**config.mk**
```make
export PLATFORM = ihp-sg13g2
export DESIGN_NAME = fp_normalize_round_seq
export DESIGN_NICKNAME = d
export VERILOG_FILES = /design/src/rtl/fp_normalize_round_seq.sv
export SDC_FILE = /design/constraint.sdc
export NUM_CORES = 1
export LEC_CHECK = 0
export BUFFER_PORTS_ARGS = -buffer_cell sg13g2_buf_1
export CAP_MARGIN = 20
export CELL_PAD_IN_SITES_DETAIL_PLACEMENT = 1
export CELL_PAD_IN_SITES_GLOBAL_PLACEMENT = 1
export CORE_UTILIZATION = 42
export DETAILED_ROUTE_END_ITERATION = 8
export PLACE_DENSITY = 0.84
export SLEW_MARGIN = 10
export SYNTH_ARGS = -nofsm -noshare
export SYNTH_HDL_FRONTEND = slang
export SYNTH_SLANG_ARGS = --single-unit
```
**constraint.sdc**
```tcl
create_clock -name clk -period 1.75 [get_ports clk]
set_clock_uncertainty 0.2 [all_clocks]
set_input_delay 0 -clock clk [delete_from_list [all_inputs] [get_ports clk]]
set_output_delay 0 -clock clk [all_outputs]
set_load 0.02 [all_outputs]
```
**src/rtl/fp_normalize_round_seq.sv**
```systemverilog
// fp_normalize_round_seq
//   Sequential normalise-and-round stage for the FP multiplier datapath.
//   Takes a double-width mantissa product (2 integer bits) with a biased,
//   signed, pre-normalisation exponent; normalises it one shift per cycle,
//   rounds it under one of four IEEE modes and holds the packed result
//   until the consumer accepts it.
// Ports
//   clk, rst                    clock, synchronous active-high reset
//   in_valid / in_ready         input handshake (in_ready = block idle)
//   in_sign, in_exp, in_mant    sign, signed biased exponent, raw product
//   in_rmode                    00 RNE, 01 RTZ, 10 RUP, 11 RDN
//   out_valid / out_ready       output handshake
//   out_sign, out_exp, out_frac packed result
//   out_overflow, out_underflow, out_inexact, out_zero  exception flags
module fp_normalize_round_seq #(
  parameter int unsigned FRAC_W = 23,
  parameter int unsigned EXP_W  = 8
) (
  input  logic                  clk,
  input  logic                  rst,
  input  logic                  in_valid,
  output logic                  in_ready,
  input  logic                  in_sign,
  input  logic [EXP_W+1:0]      in_exp,
  input  logic [2*FRAC_W+1:0]   in_mant,
  input  logic [1:0]            in_rmode,
  output logic                  out_valid,
  input  logic                  out_ready,
  output logic                  out_sign,
  output logic [EXP_W-1:0]      out_exp,
  output logic [FRAC_W-1:0]     out_frac,
  output logic                  out_overflow,
  output logic                  out_underflow,
  output logic                  out_inexact,
  output logic                  out_zero
);

  localparam int unsigned IN_W  = 2*FRAC_W+2;
  // One guard bit above the EXP_W+2 input range: the single overflow
  // right-shift plus the rounding carry can push e past the top of the
  // input range, and it must not wrap into the flush region.
  localparam int unsigned EI_W  = EXP_W+3;
  localparam int unsigned SUM_W = FRAC_W+2;

  localparam logic signed [EI_W-1:0] E_ONE   = EI_W'(1);
  localparam logic signed [EI_W-1:0] E_FLUSH = EI_W'(-(int'(FRAC_W) + 1));
  localparam logic signed [EI_W-1:0] E_OVF   = EI_W'((1 << EXP_W) - 1);

  localparam logic [1:0] RM_RNE = 2'b00;
  localparam logic [1:0] RM_RTZ = 2'b01;
  localparam logic [1:0] RM_RUP = 2'b10;

  typedef enum logic [1:0] {IDLE, ALIGN, ROUND, DONE} state_e;

  state_e                  state_q, state_d;
  logic                    sign_q, sign_d;
  logic [1:0]              rm_q, rm_d;
  logic signed [EI_W-1:0]  e_q, e_d;
  logic [IN_W-1:0]         m_q, m_d;
  logic                    sr_q, sr_d;
  logic                    in_ready_q, in_ready_d;
  logic                    out_valid_q, out_valid_d;
  logic                    osign_q, osign_d;
  logic [EXP_W-1:0]        oexp_q, oexp_d;
  logic [FRAC_W-1:0]       ofrac_q, ofrac_d;
  logic                    ovf_q, ovf_d;
  logic                    unf_q, unf_d;
  logic                    inx_q, inx_d;
  logic                    zero_q, zero_d;

  // Rounding datapath, evaluated on the aligned mantissa
  logic [FRAC_W:0]         kept;
  logic                    guard, sticky, inc;
  logic [SUM_W-1:0]        sum_raw, sum;
  logic signed [EI_W-1:0]  e_rnd;
  logic                    ovf, hidden, inexact;

  always_comb begin
    kept    = m_q[IN_W-2:FRAC_W];
    guard   = m_q[FRAC_W-1];
    sticky  = (|m_q[FRAC_W-2:0]) | sr_q;
    case (rm_q)
      RM_RNE:  inc = guard & (sticky | kept[0]);
      RM_RTZ:  inc = 1'b0;
      RM_RUP:  inc = ~sign_q & (guard | sticky);
      default: inc = sign_q & (guard | sticky);
    endcase
    sum_raw = SUM_W'(kept) + SUM_W'(inc);
    // Carry out of the hidden bit renormalises by one position
    if (sum_raw[SUM_W-1]) begin
      sum   = sum_raw >> 1;
      e_rnd = e_q + E_ONE;
    end else begin
      sum   = sum_raw;
      e_rnd = e_q;
    end
    inexact = guard | sticky;
    ovf     = (e_rnd >= E_OVF);
    hidden  = sum[FRAC_W];
  end

  // Next-state and output-register logic
  always_comb begin
    state_d     = state_q;
    sign_d      = sign_q;
    rm_d        = rm_q;
    e_d         = e_q;
    m_d         = m_q;
    sr_d        = sr_q;
    in_ready_d  = in_ready_q;
    out_valid_d = out_valid_q;
    osign_d     = osign_q;
    oexp_d      = oexp_q;
    ofrac_d     = ofrac_q;
    ovf_d       = ovf_q;
    unf_d       = unf_q;
    inx_d       = inx_q;
    zero_d      = zero_q;

    case (state_q)
      IDLE: begin
        if (in_valid) begin
          sign_d     = in_sign;
          e_d        = EI_W'($signed(in_exp));
          m_d        = in_mant;
          rm_d       = in_rmode;
          sr_d       = 1'b0;
          in_ready_d = 1'b0;
          state_d    = ALIGN;
        end
      end

      // One normalisation action per cycle, highest priority first
      ALIGN: begin
        if (m_q == '0) begin
          state_d = ROUND;
        end else if (e_q < E_FLUSH) begin
          sr_d = sr_q | (|m_q);
          m_d  = '0;
          e_d  = E_ONE;
        end else if (m_q[IN_W-1] || (e_q < E_ONE)) begin
          m_d  = m_q >> 1;
          sr_d = sr_q | m_q[0];
          e_d  = e_q + E_ONE;
        end else if (!m_q[IN_W-2] && (e_q > E_ONE)) begin
          m_d  = m_q << 1;
          e_d  = e_q - E_ONE;
        end else begin
          state_d = ROUND;
        end
      end

      ROUND: begin
        osign_d = sign_q;
        if (ovf) begin
          oexp_d  = '1;
          ofrac_d = '0;
          ovf_d   = 1'b1;
          inx_d   = 1'b1;
        end else begin
          oexp_d  = hidden ? e_rnd[EXP_W-1:0] : '0;
          ofrac_d = sum[FRAC_W-1:0];
          ovf_d   = 1'b0;
          inx_d   = inexact;
        end
        unf_d       = ~hidden & inexact;
        zero_d      = (sum == '0) & ~ovf;
        out_valid_d = 1'b1;
        state_d     = DONE;
      end

      DONE: begin
        if (out_ready) begin
          out_valid_d = 1'b0;
          in_ready_d  = 1'b1;
          state_d     = IDLE;
        end
      end

      default: state_d = IDLE;
    endcase
  end

  // State and output registers
  always_ff @(posedge clk) begin
    if (rst) begin
      state_q     <= IDLE;
      sign_q      <= 1'b0;
      rm_q        <= '0;
      e_q         <= '0;
      m_q         <= '0;
      sr_q        <= 1'b0;
      in_ready_q  <= 1'b1;
      out_valid_q <= 1'b0;
      osign_q     <= 1'b0;
      oexp_q      <= '0;
      ofrac_q     <= '0;
      ovf_q       <= 1'b0;
      unf_q       <= 1'b0;
      inx_q       <= 1'b0;
      zero_q      <= 1'b0;
    end else begin
      state_q     <= state_d;
      sign_q      <= sign_d;
      rm_q        <= rm_d;
      e_q         <= e_d;
      m_q         <= m_d;
      sr_q        <= sr_d;
      in_ready_q  <= in_ready_d;
      out_valid_q <= out_valid_d;
      osign_q     <= osign_d;
      oexp_q      <= oexp_d;
      ofrac_q     <= ofrac_d;
      ovf_q       <= ovf_d;
      unf_q       <= unf_d;
      inx_q       <= inx_d;
      zero_q      <= zero_d;
    end
  end

  assign in_ready      = in_ready_q;
  assign out_valid     = out_valid_q;
  assign out_sign      = osign_q;
  assign out_exp       = oexp_q;
  assign out_frac      = ofrac_q;
  assign out_overflow  = ovf_q;
  assign out_underflow = unf_q;
  assign out_inexact   = inx_q;
  assign out_zero      = zero_q;

endmodule
```
Word level (Yosys, flattened, before mapping):

Index checks and enable logic that the tools add are counted.

* bits in registers: 103
* output and inout bits: 38

* add/sub/neg operators: 3
* order comparisons: 4
* equality and inequality tests: 13
* muxes and demuxes: 36
* bitwise operators: 13
* reductions and logical operators: 18

Operator list (number)
* $mux W48: 5
* $pmux W48 S2: 1
* $mux W11: 6
* $logic_not A48 Y1: 1
* $reduce_or A48 Y1: 1
* $add A24 B1 Y25: 1
* $logic_not A25 Y1: 1
* $mux W24: 1
* $mux W23: 1
* $pmux W11 S2: 1
* $reduce_or A22 Y1: 1
* $mux W8: 2
* $mux W2: 6
* $ne A3 B3 Y1 const B: 4
* $add A11 B2 Y11 const B: 1
* $ge A11 B9 Y1 const B: 1
* $gt A11 B2 Y1 const B: 1
* $lt A11 B2 Y1 const B: 1
* $lt A11 B6 Y1 const B: 1
* $sub A11 B2 Y11 const B: 1
* $mux W1: 8
* $pmux W2 S4: 1
* $reduce_and A4 Y1: 2
* $eq A2 B2 Y1 const B: 3
* other kinds (16): 35

Longest topological paths before layout:

Gate-level depths: netlist of the first run.

* depth after elaboration: 10
* depth in mapped cells: 11

Least setup slack after synthesis of the first run:

No wires, ideal clock.

* path type: reg-to-reg
* start: register e_q[6]
* end: register m_q[29]
* arrival time: 1.374 ns
* setup slack: 0.046 ns
* cell stages (with the launch flop): 10
* buffers on the path: 3
* clock period less this slack: 1.704 ns
* cells stage by stage: dfrbpq_1 -> buf_16 -> nor4_2 -> nand4_1 -> nand2_1 -> buf_2 -> buf_1 -> mux2_1 -> a221oi_1 -> nor3_2

* word-level cells in the longest chain between the ends: 6
* elaborated cells on any way between the ends: 11
* classes of those cells: order compare (3); eq/ne (1); mux (4); reduce/logical (3)

RTL lines
* start, declared: line 58 `logic signed [EI_W-1:0] e_q, e_d;`
* start signal, assigned: line 190 `e_q <= '0;`
* start signal, assigned: line 206 `e_q <= e_d;`
* $lt A11 B2 Y1: line 141 `end else if (m_q[IN_W-1] || (e_q < E_ONE)) begin`
* $logic_or A1 B1 Y1: line 141
* $mux W48: line 141
* $mux W48: line 137 `end else if (e_q < E_FLUSH) begin`
* $mux W48: line 135 `if (m_q == '0) begin`
* $pmux W48 S2: line 120 `case (state_q)`
* end signal, assigned: line 207 `m_q <= m_d;`
* end, declared: line 59 `logic [IN_W-1:0] m_q, m_d;`

Parallel ways exist; a longest one is shown, timed or not. The select of a mux whose other input is x is not followed.
A chain may end at the register's enable or synchronous reset.

Worst setup path in the final report of the first run:

* start: register e_q[5]
* end: register m_q[39]

Same word-level chain as after synthesis.

==> results.cfg, run 1 <==
[status]
result_of_the_run = complete, but fails checks
failed_checks = fanout limit, setup timing

[timing]
setup_repair_after_global_routing_missed_its_margin = yes
final_report_setup_violation_count = 90
worst-slew-pin-transition_ps = 413.0
report.final.hold_viol_count = 0
timing.final.crit_share_pct = 107.4
fmaxAchievable_mhz = 532.1
final_period_minus_worst_setup_slack_ps = 1879
fanout_violations = 1
setup_total_negative_slack_ps = -5758
slew_headroom_pct = 83.53
finalMaxSlewViolations = 0
finalWorstSetupSlack_ps = -129.3
finalHoldWorstSlack_ps = 83.74

[placed_design]
dp_hpwl_um = 24830
postPlaceCellArea_um2 = 14620
portBuffers = 102
place.gp.congestion = 0.5133

[drt]
wl_per_cell_um = 29.65
detailroute.via_count = 7187
drt-vias-per-instance = 6.091
ant_nets = 0
routed_wirelength_um = 34980
post-route-drc-count = 0
drt-pass1-iter-count = 7
dr.first_iter.drc_count = 510

[setup_path]
critical_path_class = flip-flop to flip-flop
r2r_start = e_q[5]$_SDFFE_PP0P_
crit_arrival_ps = 1840
regToRegSetupSlack_ps = -130
regToRegEndpoint = m_q[39]$_SDFFE_PP0P_
start_kind = flip-flop
cp_data_required_time_ps = 1710
ff2ff_path_depth = 9
biggest_fanout_along_the_worst_timing_path = 7
setup.worst_path.end_class = flip-flop

[global_route]
grt_start_max_net_pins = 17
grt_pass1_wl_um = 51640
grt.overflow.total = 0
grt_use_metal4_pct = 0.2485
metal3_usage_pct = 14.88
grt_pass1_vias = 7257
track_usage_pct = 10.50
global_route.peak_usage_layer = Metal2
antenna_found_initial = 0
globalRoutemetal2Util_pct = 28.31

[power]
power.ir.vdd_worst_v = 0.01483
power.clock.fraction_pct = 21.9
seqPwrFrac_pct = 40.6
powerDensity_nw_per_um2 = 561.7
internal_power_mw = 6.906
pwr-share-comb_pct = 37.5
power.leakage_nw = 732.2
sw_frac_of_total_pct = 29.26
power.switching_mw = 2.858

[cts]
cts_max_level = 4
cts_made_buffers = 17
cts-root-buf = buf_8
worstSkewPairLatency_ps = 310
clkSinkCount = 103
ctsLongestPathBuffers = 2
cts_tree = done
clk_pin_slew_ps = 30

[synthesis]
synthDominantCellAreaShare_pct = 40.43
netlist.top_cell.by_area = dfrbpq_1
syn-mean-instance-area_um2 = 16.25
synth_cell_types = 35
postSynthCellCount = 768
post_synthesis_sequential_area_ratio_pct = 40.43
synthesis.area_um2 = 12480
synth_area_leaders = dfrbpq_1 40%, nor3_2 6.4%, mux2_1 6.3%, a221oi_1 6.2%, nor2_1 4.7%
synth_top_flop_cell = dfrbpq_1
ys_ff_latch = 103
yosysWarnings = 1

[final_layout]
drive_above_1_share_pct = 19.15
antennaDiodeCount = 0
areaGrowthSynthToFinish_pct = 39.29
final_nets = 1238
utilization_pct = 59.48
finish.instance_area_um2 = 17390

[floorplan]
floorplan.initialDensity_pct = 42.70
io-pin-count = 103
die-height_um = 207.4
dieArea_um2 = 43010
design.core.area_um2 = 29230
row_count = 45
die_w_um = 207.4
n_tap_cell = 0

[worst_hold_path]
hold-path-endpoint = out_frac[17]$_SDFFE_PP0P_
hold_path.startpoint = out_frac[17]$_SDFFE_PP0P_
worst_hold_path_class = flip-flop to flip-flop
hold_depth = 2

[flow_run]
max_cap_viol_count = 0
[power groups by stage]
stage | registers (mW) | logic, mW | clock network (mW)
5_1_grt | 4.00 | 3.93 | 2.25
6_report | 3.97 | 3.66 | 2.13
3_5_place_dp | 3.94 | 3.06 | 0
3_3_place_gp | 3.93 | 2.96 | 0
2_1_floorplan | 3.91 | 2.20 | 0
4_1_cts | 3.93 | 3.25 | 2.15
[worst max-delay path by stage]
stage | startpoint | to | slack (ps) | cells past startpoint
2_1_floorplan | e_q[6]$_SDFFE_PP0P_ | m_q[29]$_SDFFE_PP0P_ | 50 | 9
3_3_place_gp | m_q[36]$_SDFFE_PP0P_ | out_exp[1]$_SDFFE_PP0P_ | -100 | 9
3_5_place_dp | m_q[43]$_SDFFE_PP0P_ | m_q[8]$_SDFFE_PP0P_ | -170 | 9
4_1_cts | e_q[5]$_SDFFE_PP0P_ | m_q[8]$_SDFFE_PP0P_ | -20 | 9
5_1_grt | e_q[5]$_SDFFE_PP0P_ | m_q[12]$_SDFFE_PP0P_ | -200 | 9
6_report | e_q[5]$_SDFFE_PP0P_ | m_q[39]$_SDFFE_PP0P_ | -130 | 9
[through the flow]
step / cells / total power [mW] / setup WS (ps)
final: 1180 / 9.765 / -129.3
after floorplan: 870 / 6.113 / 45.67
after detailed placement: 1067 / 7.003 / -168.2
after global routing: 1180 / 10.18 / -197.3
after global placement: 1067 / 6.886 / -95.40
after CTS: 1169 / 9.328 / -17.02
[registers in the layout (all words and copies together), names as in the netlist, 2 cells and up]
name	flops
e_q	11
out_frac	23
m_q	48
state_q	2
out_exp	8
rm_q	2
[per-layer routing]
layer   part of all wire [%]  wire [µm]
Metal2                    56      19450
Metal3                    39      13630
Metal4                   5.4       1876
Metal5                 0.069         24
[logic make-up after synthesis]
family / after synthesis / synth area share [%]
AOI/OAI and AO/OA: 149 / 13.63
xor gates and xnor gates: 36 / 4.187
buffers and inverters: 107 / 9.304
DFF: 103 / 40.43
muxes: 43 / 6.251
other: 1 / 0.05815
and+or+nand+nor: 329 / 26.14
[cell type report]
cell class / instances / area (µm²)
fillers: 1946 / 11840
multi-input cells: 557 / 6641
inverters: 10 / 54.43
clock buffers: 17 / 749.3
repair buffers: 381 / 4064
clock inverters: 9 / 48.99
flip-flops and latches: 103 / 5080
tie cells: 103 / 747.5
[cell usage in the layout (no fill, tap or decap), types with 13 or more instances in the layout]
cell type,count
xor2_1,21
buf_2,21
a21oi_1,23
dlygate4sd3_1,67
nand2_1,66
mux2_1,43
o21ai_1,52
nand3_1,15
nor4_2,17
and2_1,17
a221oi_1,53
xnor2_1,15
or2_1,13
buf_8,30
dfrbpq_1,84
inv_1,19
nor2_1,37
nor3_2,53
buf_16,19
buf_1,252
nand4_1,18
dfrbpq_2,19
tiehi,103
nor2_2,44
[synth_stat cells, drive strengths merged (4+ instances only)]
cell type    n
dfrbpq     103
buf         97
nor2        81
nand2       69
nor3        62
a221oi      53
o21ai       52
mux2        43
a21oi       30
nor4        21
xor2        21
and2        18
nand4       18
nand3       15
xnor2       15
or2         14
and4        10
inv         10
a22oi        9
nand2b       6
a21o         5
and3         5
nor2b        4
[critical path: stages (launching register included)]
cell and delay, ps:
dfrbpq_2 190, nor4_2 180, nand4_1 210, and2_1 140, a221oi_1 240, or2_2 190
buf_2 110, buf_4 130, nor2_2 40, nor3_2 100
[timing repair]
item                                    in CTS  in global routing
hold buffers                                67                  0
endpoints found under the setup margin      91                 96
pin swaps                                   17                 44
resized for setup                           28                102
setup buffers                                9                 16
endpoints found under the hold margin       66                  0
Power figures use the tool's default switching activity.
==> run 2: changes to the inputs <==
- ABC_AREA: not set -> 1
- CORE_UTILIZATION: 42 -> 40
==> run 2 against run 1 <==
The flow still finishes with violations (fanout limit, setup timing). Worst setup slack got worse by 1400 ps. Cell count grew 24%. Routed wire length is 49% higher. Sequential power barely moved. Worst hold slack improved by 14 ps. Synthesized cell count grew 13%. Flip-flop and latch count unchanged. Combinational power increased by 34%. Maximum frequency down 43%. Via count up 36%. Utilization up 7.7 points. Largest power group is now combinational logic.
==> results.cfg, run 2 <==
[cts]
worstSkewPairLatency_ps = 310
cts_tree = done
cts-root-buf = buf_8
ctsLongestPathBuffers = 2
clk_pin_slew_ps = 30
cts_max_level = 4
clkSinkCount = 103
cts_made_buffers = 17

[setup_path]
biggest_fanout_along_the_worst_timing_path = 8
critical_path.slowest_cell = dfrbpq_1
critical_path_class = flip-flop to flip-flop
crit_arrival_ps = 3260
start_kind = flip-flop
r2r_start = m_q[21]$_SDFFE_PP0P_
cp_slowest_stage_delay_ps = 210
cp_data_required_time_ps = 1730
path_common_cell = nand2_2
setup.worst_path.end_class = flip-flop
ff2ff_path_depth = 30
regToRegSetupSlack_ps = -1540
regToRegEndpoint = out_exp[4]$_SDFFE_PP0P_

[floorplan]
row_count = 44
n_tap_cell = 0
floorplan.initialDensity_pct = 41.01
io-pin-count = 103
dieArea_um2 = 42120
design.core.area_um2 = 28260
die_w_um = 205.2
die-height_um = 205.2

[final_layout]
areaGrowthSynthToFinish_pct = 63.71
flip_flop_count_of_the_largest_register_all_copies_and_words_added = 48
largest_register = m_q
utilization_pct = 67.14
drive_above_1_share_pct = 14.89
layout_common_cells = 389 x buf_1, 115 x a21oi_1, 105 x o21ai_1, 103 x tiehi, 91 x nand2_1
final_nets = 1516
antennaDiodeCount = 0
fill_cells = 1991
finish.instance_area_um2 = 18980
most_common_library_cell_in_the_layout_ignoring_fill_and_taps = buf_1

[synthesis]
netlist.top_cell.by_area = dfrbpq_1
synthDominantCellAreaShare_pct = 43.54
synth.most_common_cell = a21oi_1
postSynthCellCount = 864
synthesis.area_um2 = 11590
post_synthesis_sequential_area_ratio_pct = 43.54
ys_ff_latch = 103
synth_area_leaders = dfrbpq_1 44%, a21oi_1 11%, o21ai_1 8.2%, nand2_1 7.5%, a22oi_1 5.5%
syn-mean-instance-area_um2 = 13.41
yosysWarnings = 1
synth_top_flop_cell = dfrbpq_1
synth_cell_types = 30
leading_cell_types_by_count_after_synthesis = 141 x a21oi_1, 120 x nand2_1, 105 x o21ai_1

[global_route]
grt.overflow.total = 0
grt_pass1_vias = 9112
grt_pass1_wl_um = 67670
track_usage_pct = 14.08
antenna_found_initial = 0
grt_start_max_net_pins = 17

[status]
result_of_the_run = complete, but fails checks
failed_checks = fanout limit, setup timing

[drt]
wl_per_cell_um = 35.62
drt-vias-per-instance = 6.663
detailroute.via_count = 9754
dr.first_iter.drc_count = 1199
ant_nets = 0
routed_wirelength_um = 52140
post-route-drc-count = 0
drt-pass1-iter-count = 5

[placed_design]
portBuffers = 102
preCtsSetupSlack_ps = -1110
dp_hpwl_um = 26370
postPlaceCellArea_um2 = 14970
place.gp.congestion = 0.4971

[worst_hold_path]
hold_depth = 4
hold_path.startpoint = in_mant[18]
worst_hold_path_class = primary input to flip-flop
hold-path-endpoint = m_q[18]$_SDFFE_PP0P_

[timing]
finalWorstSetupSlack_ps = -1537
finalMaxSlewViolations = 0
fanout_violations = 1
worst-slew-pin-transition_ps = 461.8
slew_headroom_pct = 81.58
setup_repair_after_global_routing_missed_its_margin = yes
fmaxAchievable_mhz = 304.2
final_period_minus_worst_setup_slack_ps = 3287
report.final.hold_viol_count = 0
timing.final.crit_share_pct = 187.8
final_report_setup_violation_count = 97
setup_total_negative_slack_ps = -80720

[power]
power.ir.vdd_worst_v = 0.01153
power_mw = 11.16
power.leakage_nw = 542.1
powerDensity_nw_per_um2 = 588.0

[flow_run]
max_cap_viol_count = 0
==> run 2: worst max path at each step <==
stage	start	to	slack [ps]	depth (start not counted)
floorplan	m_q[2]$_SDFFE_PP0P_	out_frac[17]$_SDFFE_PP0P_	-1000	25
global placement	m_q[6]$_SDFFE_PP0P_	out_frac[6]$_SDFFE_PP0P_	-940	25
detailed placement	m_q[2]$_SDFFE_PP0P_	out_frac[10]$_SDFFE_PP0P_	-1110	26
CTS	m_q[2]$_SDFFE_PP0P_	out_frac[18]$_SDFFE_PP0P_	-1090	26
global route	m_q[21]$_SDFFE_PP0P_	out_exp[3]$_SDFFE_PP0P_	-1750	30
finish	m_q[21]$_SDFFE_PP0P_	out_exp[4]$_SDFFE_PP0P_	-1540	30
==> run 2: stage by stage <==
| stage | cells | hold slack (ps) |
|---|---|---|
| 6_report | 1464 | 97.89 |
| 5_1_grt | 1464 | 93.61 |
| 4_1_cts | 1430 | 61.74 |
| 3_5_place_dp | 1270 | -43.13 |
| 3_3_place_gp | 1269 | -39.35 |
| 2_1_floorplan | 966 | -100.5 |
==> run 2: layout make-up <==
class	count	area, µm²	area share [%]
tie cells	103	747.5	3.940
inverters	81	468.1	2.467
multi-input cells	614	5951	31.36
clock buffers	23	792.9	4.179
repair buffers	531	5890	31.04
flip-flops and latches	103	5077	26.75
clock inverters	9	48.99	0.2582
==> run 2: what timing repair did <==
| action | 4_1_cts | 5_1_grt |
|---|---|---|
| setup buffers | 64 | 46 |
| hold endpoints to repair | 70 | 0 |
| gates resized for setup | 85 | 101 |
| setup endpoints to repair | 97 | 97 |
| hold buffers | 66 | 0 |
| pin swaps | 33 | 46 |
==> run 2: logic make-up (layout without fill, tap and decap cells) <==
kind of cell | Yosys count | in the layout | synth area share [%]
xor gates and xnor gates | 23 | 23 | 2.881
other | 1 | 103 | 0.06263
muxes | 1 | 1 | 0.1566
and+or+nand+nor | 283 | 283 | 19.93
buffers and inverters | 146 | 644 | 8.408
DFF | 103 | 103 | 43.54
AOI/OAI and AO/OA | 307 | 307 | 25.02
==> run 2: critical path: cells and delay by family (launching register included) <==
kind            cells  cell delay (ps)
simple gates       23             2050
buf+inv             6              670
flops               1              210
compound gates      1               30
==> run 2: metal layers <==
layer   share of wire, %  routed length, µm  global-route usage (%)
Metal5              0.23                120                       0
Metal3                37              19160                   19.14
Metal2                49              25570                   38.24
Metal4                14               7290                   1.213
==> run 2: power breakdown <==
part	switching [mW]	internal, mW	total, mW
Combinational	2.71	2.21	4.92
Sequential	0.215	3.77	3.99
Clock	0.821	1.43	2.25
==> run 3: changes to the inputs <==
- CTS_BUF_LIST: not set -> sg13g2_buf_16
- PLACE_DENSITY: 0.84 -> 0.82
==> run 3 against run 2 <==
The flow still finishes with violations (fanout limit, setup timing). Flip-flop and latch count unchanged. Via count up 2.6%. Sequential share of layout area is 0.80 points lower. Combinational power grew 8.7%. Global-route usage increased by 1.5 points. Critical path depth decreased by 3. Register-to-register slack gained 130 ps. Cell count up 1.7%. Worst hold slack improved by 6.5 ps. Largest cell class is now buffers. Highest routed layer unchanged.
==> results.cfg, run 3 (synthesis gave the netlist of run 2 again) <==
[status]
result_of_the_run = complete, but fails checks
failed_checks = fanout limit, setup timing

[cts]
cts_made_buffers = 17
ctsLongestPathBuffers = 2
cts_tree = done
clkSinkCount = 103
worstSkewPairLatency_ps = 230
clk_pin_slew_ps = 30
cts_max_level = 4
cts-root-buf = buf_16

[drt]
ant_nets = 0
wl_metal3_um = 20400
wl_per_cell_um = 36.75
post-route-drc-count = 0
drt-pass1-iter-count = 5
routed_wirelength_um = 54720
metal4RoutedLength_um = 6947
detailroute.via_count = 10003
drt-vias-per-instance = 6.718
metal2Wirelength_um = 27210
dr.first_iter.drc_count = 1102

[flow_run]
max_cap_viol_count = 0

[final_layout]
antennaDiodeCount = 0
drive_above_1_share_pct = 18.20
finish.instance_area_um2 = 19570
final_nets = 1541
largest_register = m_q
flip_flop_count_of_the_largest_register_all_copies_and_words_added = 48
layout_common_cells = 389 x buf_1, 105 x o21ai_1, 103 x a21oi_1, 103 x tiehi, 89 x nand2_1
areaGrowthSynthToFinish_pct = 68.83
fill_cells = 1968
most_common_library_cell_in_the_layout_ignoring_fill_and_taps = buf_1
layout.cells.non_filler = 1489

[timing]
slew_headroom_pct = 89.51
final_report_setup_violation_count = 98
finalWorstSetupSlack_ps = -1403
report.final.hold_viol_count = 0
timing.final.crit_share_pct = 180.1
worst-slew-pin-transition_ps = 263.0
setup_total_negative_slack_ps = -68870
fanout_violations = 1
finalMaxSlewViolations = 0
setup_repair_after_global_routing_missed_its_margin = yes
fmaxAchievable_mhz = 317.2
final_period_minus_worst_setup_slack_ps = 3153
finalHoldWorstSlack_ps = 104.4

[power]
power_mw = 11.65
power.ir.vdd_worst_v = 0.01109
powerDensity_nw_per_um2 = 595.4
power.leakage_nw = 511.8

[setup_path]
crit_arrival_ps = 3040
setup.worst_path.end_class = flip-flop
start_kind = flip-flop
critical_path_start = m_q[14]$_SDFFE_PP0P_
cp-endpoint = out_zero$_SDFFE_PP0P_
regToRegEndpoint = out_zero$_SDFFE_PP0P_
regToRegSetupSlack_ps = -1400
r2r_start = m_q[14]$_SDFFE_PP0P_
biggest_fanout_along_the_worst_timing_path = 8
ff2ff_path_depth = 27
cp_data_required_time_ps = 1640
critical_path_class = flip-flop to flip-flop

[global_route]
track_usage_pct = 15.55
grt.overflow.total = 0
grt_pass1_vias = 9502
grt_pass1_wl_um = 73560
grt_start_max_net_pins = 17
antenna_found_initial = 0

[placed_design]
portBuffers = 102
dpl.cell_count = 1270
place.gp.congestion = 0.5009
postPlaceCellArea_um2 = 14880
dp_hpwl_um = 26110

[floorplan]
design.core.area_um2 = 28260
die_w_um = 205.2
die-height_um = 205.2
floorplan.initialDensity_pct = 41.01
n_tap_cell = 0
dieArea_um2 = 42120
io-pin-count = 103
row_count = 44

[worst_hold_path]
worst_hold_path_class = flip-flop to flip-flop
==> run 3: cell types whose count changed in the layout (fill, tap and decap cells not counted), moves of 6 or more <==
| cell | before | now |
|---|---|---|
| nor2_2 | 24 | 32 |
| buf_2 | 27 | 33 |
| buf_8 | 25 | 38 |
| nor2_1 | 42 | 34 |
| a21oi_1 | 115 | 103 |
| inv_2 | 8 | 16 |
| a21oi_2 | 26 | 38 |
==> run 3: area by class of cell <==
class | count | area, µm² | share of cell area (%)
timing repair buffer | 556 | 6334 | 32.37
multi-input combinational | 614 | 6073 | 31.03
sequential | 103 | 5079 | 25.95
clock buffer | 17 | 771.1 | 3.941
tie | 103 | 747.5 | 3.820
inverter | 81 | 482.6 | 2.466
clock inverter | 15 | 81.65 | 0.4172
==> run 3: worst min-delay path by stage <==
stage | startpoint | to | cells after the start
2_1_floorplan | in_rmode[1] | rm_q[1]$_SDFFE_PP0P_ | 2
3_3_place_gp | in_rmode[1] | rm_q[1]$_SDFFE_PP0P_ | 3
3_5_place_dp | in_rmode[1] | rm_q[1]$_SDFFE_PP0P_ | 3
4_1_cts | out_valid$_SDFFE_PP0P_ | out_valid$_SDFFE_PP0P_ | 2
5_1_grt | out_frac[13]$_SDFFE_PP0P_ | out_frac[13]$_SDFFE_PP0P_ | 2
6_report | out_frac[13]$_SDFFE_PP0P_ | out_frac[13]$_SDFFE_PP0P_ | 2
==> run 3: per-stage QoR <==
step | util (%) | worst slack, ps
5_1_grt | 69.24 | -1546
6_report | 69.24 | -1403
2_1_floorplan | - | -996.8
3_3_place_gp | 52.63 | -916.2
4_1_cts | 66.36 | -1070
3_5_place_dp | 52.66 | -1192
==> run 3: power breakdown <==
group | internal (mW) | switching (mW) | total [mW]
combinational | 2.50 | 2.85 | 5.35
sequential | 3.78 | 0.249 | 4.03
clock | 1.43 | 0.847 | 2.28
total | 7.71 | 3.94 | 11.7
==> run 3: what timing repair did <==
action / CTS / global route
gates resized for setup: 151 / 127
setup buffers: 132 / 47
pin swaps: 53 / 79
setup endpoints to repair: 97 / 99
hold endpoints to repair: 70 / 0
hold buffers: 66 / 0
==> run 3: routing by layer <==
layer / vias to the layer above / part of all wire (%) / GRT usage [%]
Metal4: 21 / 13 / 2.246
Metal3: 820 / 37 / 20.48
Metal5: - / 0.29 / 0
Metal1: 4188 / - / -
Metal2: 4974 / 50 / 42.17
==> run 3: worst max-delay path: stages (launching register included) <==
cell and delay [ps]:
dfrbpq_1 200, nor2_1 50, nand2_1 50, nor2_2 40, nand2_2 40, nor2b_2 50
nand3_1 60, nand2_1 70, nand2_2 50, nand4_1 150, nor3_2 130, nand4_1 120
buf_4 110, nor3_2 110, nand4_1 120, buf_2 120, nor3_2 90, buf_1 110
nand3_1 180, buf_2 150, buf_1 80, o21ai_1 150, nand2_2 90, nand2_2 50
buf_8 100, buf_8 80, nand3_1 120, a21oi_1 130
